## src/rtl/rs_ff_pkg.sv

```systemverilog
// Shared types and helpers for the credit-based feed-forward link controller.
package rs_ff_pkg;

  typedef enum logic {
    FLUSH = 1'b0,
    RUN   = 1'b1
  } state_e;

  // Ceiling log2 for parameter arithmetic; clog2(1) = 0.
  function automatic int unsigned clog2(input int unsigned value);
    int unsigned res;
    int unsigned pow;
    res = 0;
    pow = 1;
    while (pow < value) begin
      pow = pow << 1;
      res = res + 1;
    end
    return res;
  endfunction

  // Legal configuration: depth a power of two >= 2, at most 15 stages per direction.
  function automatic bit params_ok(input int unsigned depth, input int unsigned latency);
    return (depth >= 2) && ((depth & (depth - 1)) == 0) && (latency <= 15);
  endfunction

endpackage

```

## src/rtl/rs_ff_credit_fifo.sv

```systemverilog
// Show-ahead receive FIFO with a sticky overflow flag; a push while full is dropped.
module rs_ff_credit_fifo
  import rs_ff_pkg::*;
#(
  parameter int unsigned DATA_WIDTH = 32,
  parameter int unsigned DEPTH      = 8
) (
  input  logic                  clk,
  input  logic                  rst_n,
  input  logic                  push,
  input  logic [DATA_WIDTH-1:0] push_data,
  input  logic                  pop,
  output logic [DATA_WIDTH-1:0] dout,
  output logic                  empty,
  output logic                  overflow
);

  localparam int unsigned AW   = clog2(DEPTH);
  localparam int unsigned CNTW = clog2(DEPTH + 1);

  logic [DATA_WIDTH-1:0] mem [DEPTH];
  logic [AW-1:0]         rd_ptr;
  logic [AW-1:0]         wr_ptr;
  logic [CNTW-1:0]       count;
  logic                  full;
  logic                  rd_en_c;
  logic                  wr_en_c;

  assign empty   = (count == '0);
  assign full    = (count == CNTW'(DEPTH));
  assign rd_en_c = pop && !empty;
  // A pop frees the slot in the same cycle, so push+pop at full is legal.
  assign wr_en_c = push && (!full || rd_en_c);
  // Gate with empty so stale, unreset storage never reaches the port.
  assign dout    = empty ? '0 : mem[rd_ptr];

  // Storage array, deliberately without reset.
  always_ff @(posedge clk) begin
    if (wr_en_c) begin
      mem[wr_ptr] <= push_data;
    end
  end

  // Pointers, occupancy and the sticky overflow flag.
  always_ff @(posedge clk or negedge rst_n) begin
    if (!rst_n) begin
      rd_ptr   <= '0;
      wr_ptr   <= '0;
      count    <= '0;
      overflow <= 1'b0;
    end else begin
      if (wr_en_c) begin
        wr_ptr <= wr_ptr + AW'(1);
      end
      if (rd_en_c) begin
        rd_ptr <= rd_ptr + AW'(1);
      end
      if (wr_en_c && !rd_en_c) begin
        count <= count + CNTW'(1);
      end else if (rd_en_c && !wr_en_c) begin
        count <= count - CNTW'(1);
      end
      if (push && full && !rd_en_c) begin
        overflow <= 1'b1;
      end
    end
  end

endmodule

```

## src/rtl/rs_ff_credit_ctrl.sv

```systemverilog
// Credit-based flow control across a chain of unreset feed-forward register stages.
module rs_ff_credit_ctrl
  import rs_ff_pkg::*;
#(
  parameter int unsigned DATA_WIDTH   = 32,
  parameter int unsigned FIFO_DEPTH   = 8,
  parameter int unsigned PIPE_LATENCY = 2
) (
  input  logic                  clk,
  input  logic                  rst_n,
  input  logic [DATA_WIDTH-1:0] if_din,
  input  logic                  if_din_valid,
  output logic                  if_din_ready,
  output logic [DATA_WIDTH-1:0] pipe_in_data,
  output logic                  pipe_in_valid,
  input  logic [DATA_WIDTH-1:0] pipe_out_data,
  input  logic                  pipe_out_valid,
  output logic                  credit_out,
  input  logic                  credit_in,
  output logic [DATA_WIDTH-1:0] if_dout,
  output logic                  if_dout_valid,
  input  logic                  if_dout_ready,
  output logic                  err_overflow,
  output logic                  err_credit
);

  localparam int unsigned CW  = clog2(FIFO_DEPTH + 1);
  localparam int unsigned FCW = 4;

  if (!params_ok(FIFO_DEPTH, PIPE_LATENCY)) begin : g_bad_params
    $error("rs_ff_credit_ctrl: FIFO_DEPTH must be a power of 2 >= 2 and PIPE_LATENCY <= 15");
  end

  state_e         state_q;
  state_e         state_d;
  logic [FCW-1:0] flush_cnt;
  logic [CW-1:0]  credit;
  logic           run_c;
  logic           accept_c;
  logic           push_c;
  logic           pop_c;
  logic           fifo_empty;

  // State register.
  always_ff @(posedge clk or negedge rst_n) begin
    if (!rst_n) begin
      state_q <= FLUSH;
    end else begin
      state_q <= state_d;
    end
  end

  // Next state: leave FLUSH once the unreset stages have drained their garbage.
  always_comb begin
    state_d = state_q;
    case (state_q)
      FLUSH:   if (flush_cnt == FCW'(PIPE_LATENCY)) state_d = RUN;
      RUN:     state_d = RUN;
      default: state_d = FLUSH;
    endcase
  end

  // State decode: everything on the link is ignored or held off outside RUN.
  always_comb begin
    run_c = 1'b0;
    case (state_q)
      RUN:     run_c = 1'b1;
      default: run_c = 1'b0;
    endcase
  end

  // Flush cycle counter.
  always_ff @(posedge clk or negedge rst_n) begin
    if (!rst_n) begin
      flush_cnt <= '0;
    end else if (state_q == FLUSH) begin
      flush_cnt <= flush_cnt + FCW'(1);
    end
  end

  assign if_din_ready = run_c && (credit != '0);
  assign accept_c     = if_din_valid && if_din_ready;
  assign push_c       = run_c && pipe_out_valid;
  assign if_dout_valid = !fifo_empty;
  assign pop_c        = if_dout_valid && if_dout_ready;

  // Send register into the forward chain; data holds when idle.
  always_ff @(posedge clk or negedge rst_n) begin
    if (!rst_n) begin
      pipe_in_valid <= 1'b0;
      pipe_in_data  <= '0;
    end else begin
      pipe_in_valid <= accept_c;
      if (accept_c) begin
        pipe_in_data <= if_din;
      end
    end
  end

  // Credit counter: spend on accept, refund on credit_in, saturate at the FIFO depth.
  always_ff @(posedge clk or negedge rst_n) begin
    if (!rst_n) begin
      credit     <= CW'(FIFO_DEPTH);
      err_credit <= 1'b0;
    end else if (run_c) begin
      if (credit_in && !accept_c) begin
        if (credit == CW'(FIFO_DEPTH)) begin
          err_credit <= 1'b1;
        end else begin
          credit <= credit + CW'(1);
        end
      end else if (accept_c && !credit_in) begin
        credit <= credit - CW'(1);
      end
    end
  end

  // One credit pulse into the return chain per pop.
  always_ff @(posedge clk or negedge rst_n) begin
    if (!rst_n) begin
      credit_out <= 1'b0;
    end else begin
      credit_out <= pop_c;
    end
  end

  rs_ff_credit_fifo #(
    .DATA_WIDTH (DATA_WIDTH),
    .DEPTH      (FIFO_DEPTH)
  ) u_fifo (
    .clk       (clk),
    .rst_n     (rst_n),
    .push      (push_c),
    .push_data (pipe_out_data),
    .pop       (pop_c),
    .dout      (if_dout),
    .empty     (fifo_empty),
    .overflow  (err_overflow)
  );

endmodule
```

## config.mk

```make
export PLATFORM = asap7
export DESIGN_NAME = rs_ff_credit_ctrl
export DESIGN_NICKNAME = d
export VERILOG_FILES = /design/src/rtl/rs_ff_pkg.sv /design/src/rtl/rs_ff_credit_fifo.sv /design/src/rtl/rs_ff_credit_ctrl.sv
export SDC_FILE = /design/constraint.sdc
export NUM_CORES = 1
export LEC_CHECK = 0
export BUFFER_PORTS_ARGS = -buffer_cell BUFx2_ASAP7_75t_R
export CAP_MARGIN = 40
export CORE_MARGIN = 1.5
export CORE_UTILIZATION = 65
export CORNER = BC
export DETAILED_ROUTE_END_ITERATION = 8
export GPL_ROUTABILITY_DRIVEN = 0
export PLACE_DENSITY_LB_ADDON = 0.3
export SYNTH_ARGS = -nofsm -noshare
export SYNTH_HDL_FRONTEND = slang
export SYNTH_HIERARCHICAL = 1
export SYNTH_MINIMUM_KEEP_SIZE = 0
export SYNTH_SLANG_ARGS = --single-unit
```

## constraint.sdc

```tcl
# times in ps, capacitances in fF
create_clock -name clk -period 750 [get_ports clk]
set_input_delay 75 -clock clk [delete_from_list [all_inputs] [get_ports clk]]
set_output_delay 75 -clock clk [all_outputs]
set_load 2 [all_outputs]
```

==> results of run 1 <==
[power groups by stage]
stage | clock network [uW] | registers (uW) | logic [uW]
after floorplan | 0 | 1290 | 1460
after global placement | 0 | 1310 | 1640
after detailed placement | 0 | 1310 | 1680
after CTS | 511 | 1300 | 1680
after global routing | 529 | 1310 | 1770
final | 510 | 1300 | 1690
[sequential cells by signal, summed over array words and instances, names as in the netlist]
name / flops
credit: 4
credit_out: 1
err_credit: 1
flush_cnt: 4
pipe_in_data: 32
pipe_in_valid: 1
state_q: 1
u_fifo/count: 4
u_fifo/mem: 256
u_fifo/overflow: 1
u_fifo/rd_ptr: 3
u_fifo/wr_ptr: 3
[cell usage in the layout, fill, tap and decap left out, types with 2 or more instances in the layout]
master / n
AO21x2: 69
AO32x1: 2
NOR2x1: 37
DFFASRHQNx1: 55
OR3x1: 35
OAI21x1: 5
BUFx10: 4
BUFx4: 5
BUFx4f: 9
DFFHQNx1: 256
FAx1: 2
BUFx12: 6
OR4x1: 4
NAND2x1: 141
AND4x1: 4
INVx2: 2
TIEHIx1: 55
AOI21x1: 32
OR2x2: 8
AO21x1: 251
OA211x2: 70
XNOR2x2: 10
XOR2x2: 2
AND2x2: 41
BUFx16f: 5
BUFx2: 152
AND3x1: 164
BUFx3: 6
OA21x2: 138
NAND3x1: 3
BUFx8: 31
INVx1: 278
[cell usage after synthesis]
library cell | count | share of area, %
NAND2x1 | 141 | 5.7
XOR2x2 | 2 | 0.15
XNOR2x1 | 1 | 0.081
INVx2 | 2 | 0.054
AO32x1 | 2 | 0.11
AND2x2 | 41 | 1.7
OR3x2 | 1 | 0.047
XNOR2x2 | 10 | 0.74
AO21x2 | 69 | 3.3
NOR2x1 | 37 | 1.5
OR4x1 | 4 | 0.19
AO21x1 | 251 | 10
OR2x6 | 1 | 0.081
AOI221x1 | 1 | 0.094
OA211x2 | 70 | 3.8
INVx1 | 277 | 5.6
DFFASRHQNx1 | 55 | 9.6
AND3x1 | 164 | 6.6
TIEHIx1 | 2 | 0.040
OAI21x1 | 5 | 0.27
NAND3x1 | 3 | 0.22
OA33x2 | 1 | 0.067
OR3x1 | 35 | 1.4
AOI21x1 | 32 | 1.7
BUFx2 | 89 | 3.0
OR2x2 | 8 | 0.32
FAx1 | 2 | 0.19
BUFx3 | 20 | 0.81
BUFx6f | 19 | 1.3
AND4x1 | 4 | 0.19
OA21x2 | 138 | 6.5
DFFHQNx1 | 256 | 34
BUFx4f | 2 | 0.11
[layout make-up]
type / instances / share of cell area [%]
clock buffer: 61 / 3.76
clock inverter: 2 / 0.0497
inverter: 279 / 5.21
multi-input combinational: 1023 / 41.5
sequential: 311 / 40.7
tap: 134 / 1.66
tie: 55 / 1.02
timing repair buffer: 160 / 6.14
[layer usage]
metal / vias up / GRT usage, % / wire length [um]
M7: - / 0 / 0
M3: 1063 / 23.7 / 2160
M6: 0 / 0 / 0
M2: 7998 / 26.8 / 1570
M5: 0 / 2.34 / 130
M4: 153 / 2.46 / 516
M1: 5895 / - / -
[per-stage QoR]
step                hold slack (ps)  cell area, um^2  cells
global placement               37.2              222   1948
detailed placement             37.1              225   1959
CTS                            12.4              234   2022
floorplan                      35.8              219   1798
finish                         9.42              235   2025
global route                   5.24              235   2025
[worst max-delay path, cell delays in order, from the launching register on]
cell	delay, ps
DFFASRHQNx1	62
NAND3x1	33
OR2x2	61
INVx2	19
INVx1	10
AND2x2	23
OR2x6	23
OA211x2	48
BUFx16f	33
NAND2x1	47
BUFx12	37
AO21x2	19
[cell families after synthesis]
kind of cell             Yosys count  share of synthesized area, %
AO/OA/AOI/OAI                    569                          25.9
AND/OR/NAND/NOR                  439                          17.9
buffers and inverters            409                          10.8
flip-flops                       311                          44.1
XOR/XNOR                          13                         0.970
adder cells (fa/ha/maj)            2                         0.189
other                              2                        0.0404
[path summary, 6_finish.rpt]
kind | startpoint | slack [ps] | to | cells past startpoint
worst min register to register | u_fifo/overflow | 38 | u_fifo/overflow | 1
min in group clk | if_din[10] | 14 | pipe_in_data[10] | 2
worst min-delay path | rst_n | 9 | flush_cnt[1] | 1
max in group asynchronous | rst_n | 686 | pipe_in_data[23] | 2
worst max-delay path | u_fifo/count[1] | 301 | u_fifo/mem[1][19] | 11
worst max register to register | u_fifo/count[1] | 301 | u_fifo/mem[1][19] | 11
==> reports/results.ini, run 1 <==
[detailed_routing]
drc = 0
num_vias = 15100
wl_per_cell_um = 2.16
route.antenna.remaining_nets = 0
avgViaCountPerCell = 7.46
dr.pass1.iters = 4
drtIter0Drc = 358
routed_wl_mm = 4.38

[clocking]
cts_setup_buffers = 0
cts_tree = done
cts.sinks = 311
clk_pin_slew_ps = 11
clk_latency_ps = 71
numCtsBuffers = 36
cts_resized = 0
root_buffer = BUFx4
ctsLongestPathBuffers = 3
ctsHoldBuffers = 0
htree_levels = 2

[timing]
setup_tns_ps = 0
fmax_ghz = 2.23
period_needed_ps = 449
slew_violations = 0
setup_slack_ps = 301
tightest_slew_ps = 176
max_slew_margin_pct = 45.0
setup_violations = 0
hold_viol_final = 0
rsz0062_at_grt = false
period_share_pct = 59.8
finalClockSkew_ps = 4.99

[critical_path]
path_class = register to register
worstPathRequired_ps = 811
cp-end-kind = register
critPathMaxFanout = 42
startpoint_type = register
crit_arrival_ps = 510

[synthesis]
syn_avg_cell_area_um2 = 0.124
syn-cell-area_um2 = 217
synth_seq_area_share_pct = 44.1
ys_types = 33
ys_warn_count = 33
netlist_instances = 1745
ys_ff_latch = 311

[min_path]
hold_class = input pin to asynchronous set/reset pin

[placed_design]
dp_hpwl_mm = 2.82
numPortBuffers = 139
place_ws_ps = 248

[die]
initial_utilization_pct = 65.8
core_area_um2 = 329
die_h_um = 21.3
rows = 67
dieArea_um2 = 452
die_w_um = 21.3
ios = 140

[cells_and_area]
diodes = 0
fill_cells = 1663
multi_input_area_um2 = 97.5
area_growth_pct = 8.48
final_core_util_pct = 71.4
seq_area_um2 = 95.5
drive_gt1_share_pct = 29.9
final_nets = 1938

[power_and_ir_drop]
internal_power_uw = 2290
peakVddDrop_mv = 5.13
p_switching_uw = 1210
leakage_uw = 0.138
power.clock.fraction_pct = 14.6
swShare_pct = 34.6
totalPowerFinal_uw = 3500
p_seq_share_pct = 37.0
cellPowerDensity_nw_per_um2 = 14900
p_comb_share_pct = 48.4

[global_route]
grt_max_degree = 103
grt_pass1_wl_mm = 6.92
track_usage_pct = 11.4
grt_pass1_vias = 13800
overflow = 0

[run]
max-cap-violations = 0

[outcome]
status = finished, final reports clean

No activity file was read; power rests on OpenSTA's default activity.
==> run 2, diff against run 1 <==
Settings changed: CORE_UTILIZATION 65 to 54.
Clock period 750 ps to 400 ps, I/O delays scaled along.
==> run 2 against run 1 <==
Non-clock buffer count is 165 higher. Setup slack got worse by 290 ps. Via count grew 7.8%. Wire length is 16% higher. First-iteration DRC count is 1.7% higher. Critical endpoint is now if_dout[7]. Critical path type is now register to output port. Die area up 17%. Cell count rose by 8.7%. Global-route usage decreased by 0.56 points. Sequential share of layout area decreased by 1.8 points. Hold slack got worse by 5.2 ps. Highest routed layer is now M7.
==> reports/results.ini, run 2 (synthesis gave the netlist of run 1 again) <==
[outcome]
status = finished, final reports clean  ; unchanged

[clocking]
root_buffer = BUFx4  ; unchanged
htree_levels = 2  ; unchanged
cts_tree = done  ; unchanged
clk_latency_ps = 72  ; was 71 ps
cts_setup_buffers = 0  ; unchanged
numCtsBuffers = 37  ; was 36
cts.sinks = 311  ; unchanged
ctsLongestPathBuffers = 3  ; unchanged
clk_pin_slew_ps = 12  ; was 11 ps

[timing]
finalClockSkew_ps = 4.58  ; was 4.99 ps
fmax_ghz = 2.57
max_slew_margin_pct = 50.1  ; was 45.0%
tightest_slew_ps = 160  ; was 176 ps
whs_ps = 4.24  ; was 9.42 ps
period_share_pct = 97.1
period_needed_ps = 388
slew_violations = 0  ; unchanged
hold_viol_final = 0  ; unchanged
setup_violations = 0  ; unchanged
rsz0062_at_grt = false  ; unchanged
setup_tns_ps = 0  ; unchanged

[critical_path]
critPathMaxFanout = 75  ; was 42
path_class = register to output port  ; was register to register
cp-end-kind = output port  ; was register
crit_arrival_ps = 348  ; was 510 ps
worstPathRequired_ps = 360  ; was 811 ps
startpoint_type = register  ; unchanged

[cells_and_area]
reg.largest.list = u_fifo/mem x256, pipe_in_data x32  ; unchanged
layout_commonest_cell = BUFx2  ; was INVx1
finalInstanceArea_um2 = 246  ; was 235 um^2
largest_register_ffs = 256  ; unchanged
final_nets = 2104  ; was 1938
largest_register = u_fifo/mem  ; unchanged
area_growth_pct = 13.6  ; was 8.48%
layout.cells.non_filler = 2201  ; was 2025
final_core_util_pct = 62.5  ; was 71.4%
final_cell_mix = BUFx2, INVx1, DFFHQNx1  ; was INVx1, DFFHQNx1, AO21x1
drive_gt1_share_pct = 35.6  ; was 29.9%
diodes = 0  ; unchanged
fill_cells = 2093  ; was 1663

[placed_design]
dp.cells = 1976  ; was 1959
numPortBuffers = 139  ; unchanged
dp_hpwl_mm = 2.87  ; was 2.82 mm
placed_cell_area_um2 = 225  ; about the same

[die]
die_w_um = 23.0  ; was 21.3 um
dieArea_um2 = 530  ; was 452 um^2
ios = 140  ; unchanged
die_h_um = 23.0  ; was 21.3 um
initial_utilization_pct = 55.0  ; was 65.8%
rows = 73  ; was 67
core_area_um2 = 394  ; was 329 um^2

[global_route]
grt_max_degree = 221  ; was 103
grt_pass1_wl_mm = 7.51  ; was 6.92 mm
grt_pass1_vias = 14500  ; was 13.8k
track_usage_pct = 10.8  ; was 11.4%
overflow = 0  ; unchanged

[detailed_routing]
wl_m3_mm = 2.50  ; was 2.16 mm
drtIter0Drc = 364  ; was 358
wl_per_cell_um = 2.31  ; was 2.16 um
drc = 0  ; unchanged
wl_m2_mm = 1.84  ; was 1.57 mm
route.antenna.remaining_nets = 0  ; unchanged
dr.pass1.iters = 4  ; unchanged
routed_wl_mm = 5.08  ; was 4.38 mm
num_vias = 16300  ; was 15.1k
wl_m4_um = 574  ; was 516 um
avgViaCountPerCell = 7.40  ; was 7.46

[power_and_ir_drop]
leakage_uw = 0.143  ; was 0.138 uW
cellPowerDensity_nw_per_um2 = 26800  ; was 14900 nW/um^2
peakVddDrop_mv = 7.59  ; was 5.13 mV

[run]
max-cap-violations = 0  ; unchanged

[min_path]
hold_class = input pin to register  ; was input pin to asynchronous set/reset pin

[run 2: cell count changes in the layout (fill, tap and decap cells not counted), moves of 3 or more]
cell | previous run | this run
BUFx16f | 5 | 2
BUFx12 | 6 | 1
BUFx4f | 9 | 6
BUFx8 | 31 | 34
BUFx2 | 152 | 311
BUFx10 | 4 | 0
BUFx3 | 6 | 20
[run 2: path summary, 6_finish.rpt]
path | from | to | slack [ps] | cells after the start
setup / recovery | u_fifo/rd_ptr[1] | if_dout[7] | 12 | 7
hold / removal | pipe_out_data[13] | u_fifo/mem[3][13] | 4 | 3
setup reg to reg | u_fifo/count[1] | u_fifo/mem[3][30] | 53 | 9
hold reg to reg | u_fifo/overflow | u_fifo/overflow | 38 | 1
max in group asynchronous | rst_n | u_fifo/count[1] | 348 | 5
min in group asynchronous | rst_n | pipe_in_data[8] | 13 | 5
[run 2: report_power, final]
part / leakage, uW / switching, uW / internal [uW]
Combinational: 0.0896 / 1560 / 1660
Sequential: 0.0463 / 338 / 2100
Clock: 0.00707 / 420 / 515
[run 2: layout make-up]
| class | count | area, um^2 | share of cell area (%) |
|---|---|---|---|
| clock inverter | 2 | 0.146 | 0.0593 |
| clock buffer | 60 | 8.46 | 3.44 |
| timing repair buffer | 325 | 25.4 | 10.3 |
| tap | 146 | 4.26 | 1.73 |
| multi-input combinational | 1023 | 97.6 | 39.7 |
| sequential | 311 | 95.5 | 38.8 |
| tie | 55 | 2.41 | 0.978 |
| inverter | 279 | 12.2 | 4.97 |
[run 2: critical path, stage by stage, from the launching register on]
cell	delay [ps]
DFFASRHQNx1	50
BUFx24	28
BUFx24	40
NAND2x1	28
OA211x2	22
AO21x1	14
OA21x2	16
BUFx2	15
[run 2: timing repair]
item,CTS,global route
endpoints found under the setup margin,0,20
hold buffers,137,23
endpoints found under the hold margin,259,44
resized for setup,0,2
[run 2: routing by layer]
metal | GRT usage, % | vias up | share of wire (%)
M7 | 0 | - | 0.059
M6 | 0 | 2 | 0
M5 | 2.51 | 2 | 3.1
M4 | 2.73 | 184 | 11
M3 | 22.4 | 1099 | 49
M2 | 25.0 | 8782 | 36
M1 | - | 6225 | -
[run 2: per-stage QoR]
step	setup WS, ps	power, uW
2_1_floorplan	106	5170
3_3_place_gp	60.5	5570
3_5_place_dp	55.8	5600
4_1_cts	44.0	6560
5_1_grt	6.16	6810
6_report	11.6	6600
==> run 3, diff against run 2 <==
--- a/config.mk
+++ b/config.mk
@@ -8,10 +8,13 @@
 export BUFFER_PORTS_ARGS = -buffer_cell BUFx2_ASAP7_75t_R
 export CAP_MARGIN = 40
+export CELL_PAD_IN_SITES_DETAIL_PLACEMENT = 0
+export CELL_PAD_IN_SITES_GLOBAL_PLACEMENT = 1
 export CORE_MARGIN = 1.5
-export CORE_UTILIZATION = 54
+export CORE_UTILIZATION = 43
 export CORNER = BC
 export DETAILED_ROUTE_END_ITERATION = 8
 export GPL_ROUTABILITY_DRIVEN = 0
 export PLACE_DENSITY_LB_ADDON = 0.3
+export REMOVE_ABC_BUFFERS = 1
 export SYNTH_ARGS = -nofsm -noshare
 export SYNTH_HDL_FRONTEND = slang
==> constraint.sdc (replaced) <==
# times in ps, capacitances in fF
create_clock -name clk -period 400 [get_ports clk]
set_input_delay 80 -clock clk [delete_from_list [all_inputs] [get_ports clk]]
set_output_delay 80 -clock clk [all_outputs]
set_load 2 [all_outputs]
==> run 3 against run 2 <==
Global-route usage is 1.6 points lower. Count of clock-buffer cells in the layout is 30 lower. Register-to-register slack better by 26 ps. Combinational power is 1% lower. Clock power is 3.2% lower. Cell count is 7.5% lower. Flip-flop and latch count stayed put. Hold slack better by 21 ps. Setup slack better by 0.92 ps. Wire length is 0.30% higher. Sequential share of layout area is 2.1 points higher. Maximum frequency is 0.24% higher. Critical endpoint is now if_dout[25]. Largest cell class unchanged.
==> reports/results.ini, run 3 (synthesis gave the netlist of run 1 again) <==
[outcome]
status = finished, final reports clean  ; unchanged

[detailed_routing]
wl_m3_mm = 2.41  ; was 2.50 mm
wl_m2_mm = 2.14  ; was 1.84 mm
drc = 0  ; unchanged
wl_m4_um = 425  ; was 574 um
wl_per_cell_um = 2.50  ; was 2.31 um
num_vias = 15200  ; was 16.3k
route.antenna.remaining_nets = 0  ; unchanged
dr.pass1.iters = 4  ; unchanged
routed_wl_mm = 5.09  ; was 5.08 mm
avgViaCountPerCell = 7.46  ; was 7.40
drtIter0Drc = 265  ; was 364

[cells_and_area]
largest_register = u_fifo/mem  ; unchanged
final_cell_mix = INVx1, DFFHQNx1, AO21x1  ; was BUFx2, INVx1, DFFHQNx1
largest_register_ffs = 256  ; unchanged
drive_gt1_share_pct = 29.2  ; was 35.6%
seq_area_um2 = 95.5  ; unchanged
area_growth_pct = 7.76  ; was 13.6%
multi_input_area_um2 = 97.5  ; was 97.6 um^2
reg.largest.list = u_fifo/mem x256, pipe_in_data x32  ; unchanged
final_nets = 1931  ; was 2104
fill_cells = 2604  ; was 2093
diodes = 0  ; unchanged
layout_commonest_cell = INVx1  ; was BUFx2
layout.cells.non_filler = 2035  ; was 2201
final_core_util_pct = 47.0  ; was 62.5%

[power_and_ir_drop]
cellPowerDensity_nw_per_um2 = 27900  ; was 26800 nW/um^2
peakVddDrop_mv = 7.81  ; was 7.59 mV
leakage_uw = 0.136  ; was 0.143 uW

[die]
rows = 82  ; was 73
die_w_um = 25.4  ; was 23.0 um
die_h_um = 25.4  ; was 23.0 um
initial_utilization_pct = 43.6  ; was 55.0%
dieArea_um2 = 647  ; was 530 um^2
ios = 140  ; unchanged
core_area_um2 = 496  ; was 394 um^2

[timing]
period_share_pct = 96.9  ; was 97.1%
period_needed_ps = 387  ; was 388 ps
hold_viol_final = 0  ; unchanged
rsz0062_at_grt = false  ; unchanged
max_slew_margin_pct = 54.7  ; was 50.1%
slew_violations = 0  ; unchanged
whs_ps = 25.5  ; was 4.24 ps
setup_slack_ps = 12.5  ; was 11.6 ps
finalClockSkew_ps = 5.82  ; was 4.58 ps
tightest_slew_ps = 145  ; was 160 ps
setup_tns_ps = 0  ; unchanged
fmax_ghz = 2.58  ; was 2.57 GHz
setup_violations = 0  ; unchanged

[global_route]
track_usage_pct = 9.20  ; was 10.8%
grt_pass1_wl_mm = 7.68  ; was 7.51 mm
grt_pass1_vias = 13700  ; was 14.5k
overflow = 0  ; unchanged
grt_max_degree = 67  ; was 221

[placed_design]
dp_hpwl_mm = 2.99  ; was 2.87 mm
dp.cells = 2003  ; was 1976
place_ws_ps = 81.5  ; was 55.8 ps
numPortBuffers = 139  ; unchanged

[clocking]
clk_latency_ps = 67  ; was 72 ps
htree_levels = 1  ; was 2
root_buffer = BUFx8  ; was BUFx4
cts_setup_buffers = 0  ; unchanged
clk_pin_slew_ps = 13  ; was 12 ps
ctsLongestPathBuffers = 3  ; unchanged
cts_resized = 0  ; unchanged
cts_tree = done  ; unchanged
numCtsBuffers = 18  ; was 37
cts.sinks = 311  ; unchanged
ctsHoldBuffers = 0  ; was 137

[critical_path]
startpoint_type = register  ; unchanged
cp-end-kind = output port  ; unchanged
crit_arrival_ps = 307  ; was 348 ps
path_class = register to output port  ; unchanged
worst-r2r-setup-slack_ps = 78  ; was 53 ps
critPathMaxFanout = 58  ; was 75
worstPathRequired_ps = 320  ; was 360 ps

[run]
max-cap-violations = 0  ; unchanged

[min_path]
hold_class = input pin to register  ; unchanged

run 3: changes by cell type in the layout (fill, tap and decap cells not counted), moves of 2 or more:
cell | previous run | this run
INVx3 | 2 | 0
BUFx4 | 6 | 0
BUFx2 | 311 | 144
BUFx16f | 2 | 17
BUFx8 | 34 | 3
BUFx6f | 3 | 9
BUFx3 | 20 | 22
NAND2x2 | 2 | 0
BUFx4f | 6 | 4
BUFx24 | 2 | 0
NAND2x1 | 139 | 141
run 3: area by class of cell:
class	count	area share [%]
Tap cell	164	2.05
Multi-Input combinational cell	1023	41.8
Sequential cell	311	40.9
Inverter	279	5.24
Timing Repair Buffer	171	5.87
Clock inverter	2	0.131
Tie cell	55	1.03
Clock buffer	30	2.98
run 3: final timing paths:
kind                       cells past startpoint             start                 to
max                                            6  u_fifo/rd_ptr[1]        if_dout[25]
min                                            2        if_din[31]   pipe_in_data[31]
max reg2reg                                   11   u_fifo/count[1]  u_fifo/mem[5][18]
min reg2reg                                    1        err_credit         err_credit
max in group asynchronous                      2             rst_n   pipe_in_data[26]
min in group asynchronous                      1             rst_n   pipe_in_data[31]
run 3: worst max-delay path, cell delays in order (launching register included):
cell	delay (ps)
DFFASRHQNx1	69
BUFx6f	32
NAND2x1	29
OA211x2	22
AO21x1	13
OA21x2	16
BUFx2	16
run 3: where the power goes:
group | internal, uW | switching (uW) | total, uW
registers | 2100 | 326 | 2430
clock network | 479 | 427 | 905
logic | 1610 | 1570 | 3180
total | 4190 | 2320 | 6510
run 3: metal layers:
layer	global-route usage, %	share of wire [%]
M7	0	0
M2	22.9	42
M6	0	0
M4	1.74	8.3
M5	1.37	2.3
M3	18.7	47
run 3: metrics by stage:
step / power [uW] / area, um^2
detailed placement: 5630 / 226
CTS: 6530 / 233
global placement: 5620 / 226
global route: 6730 / 233
finish: 6510 / 233
floorplan: 4980 / 208
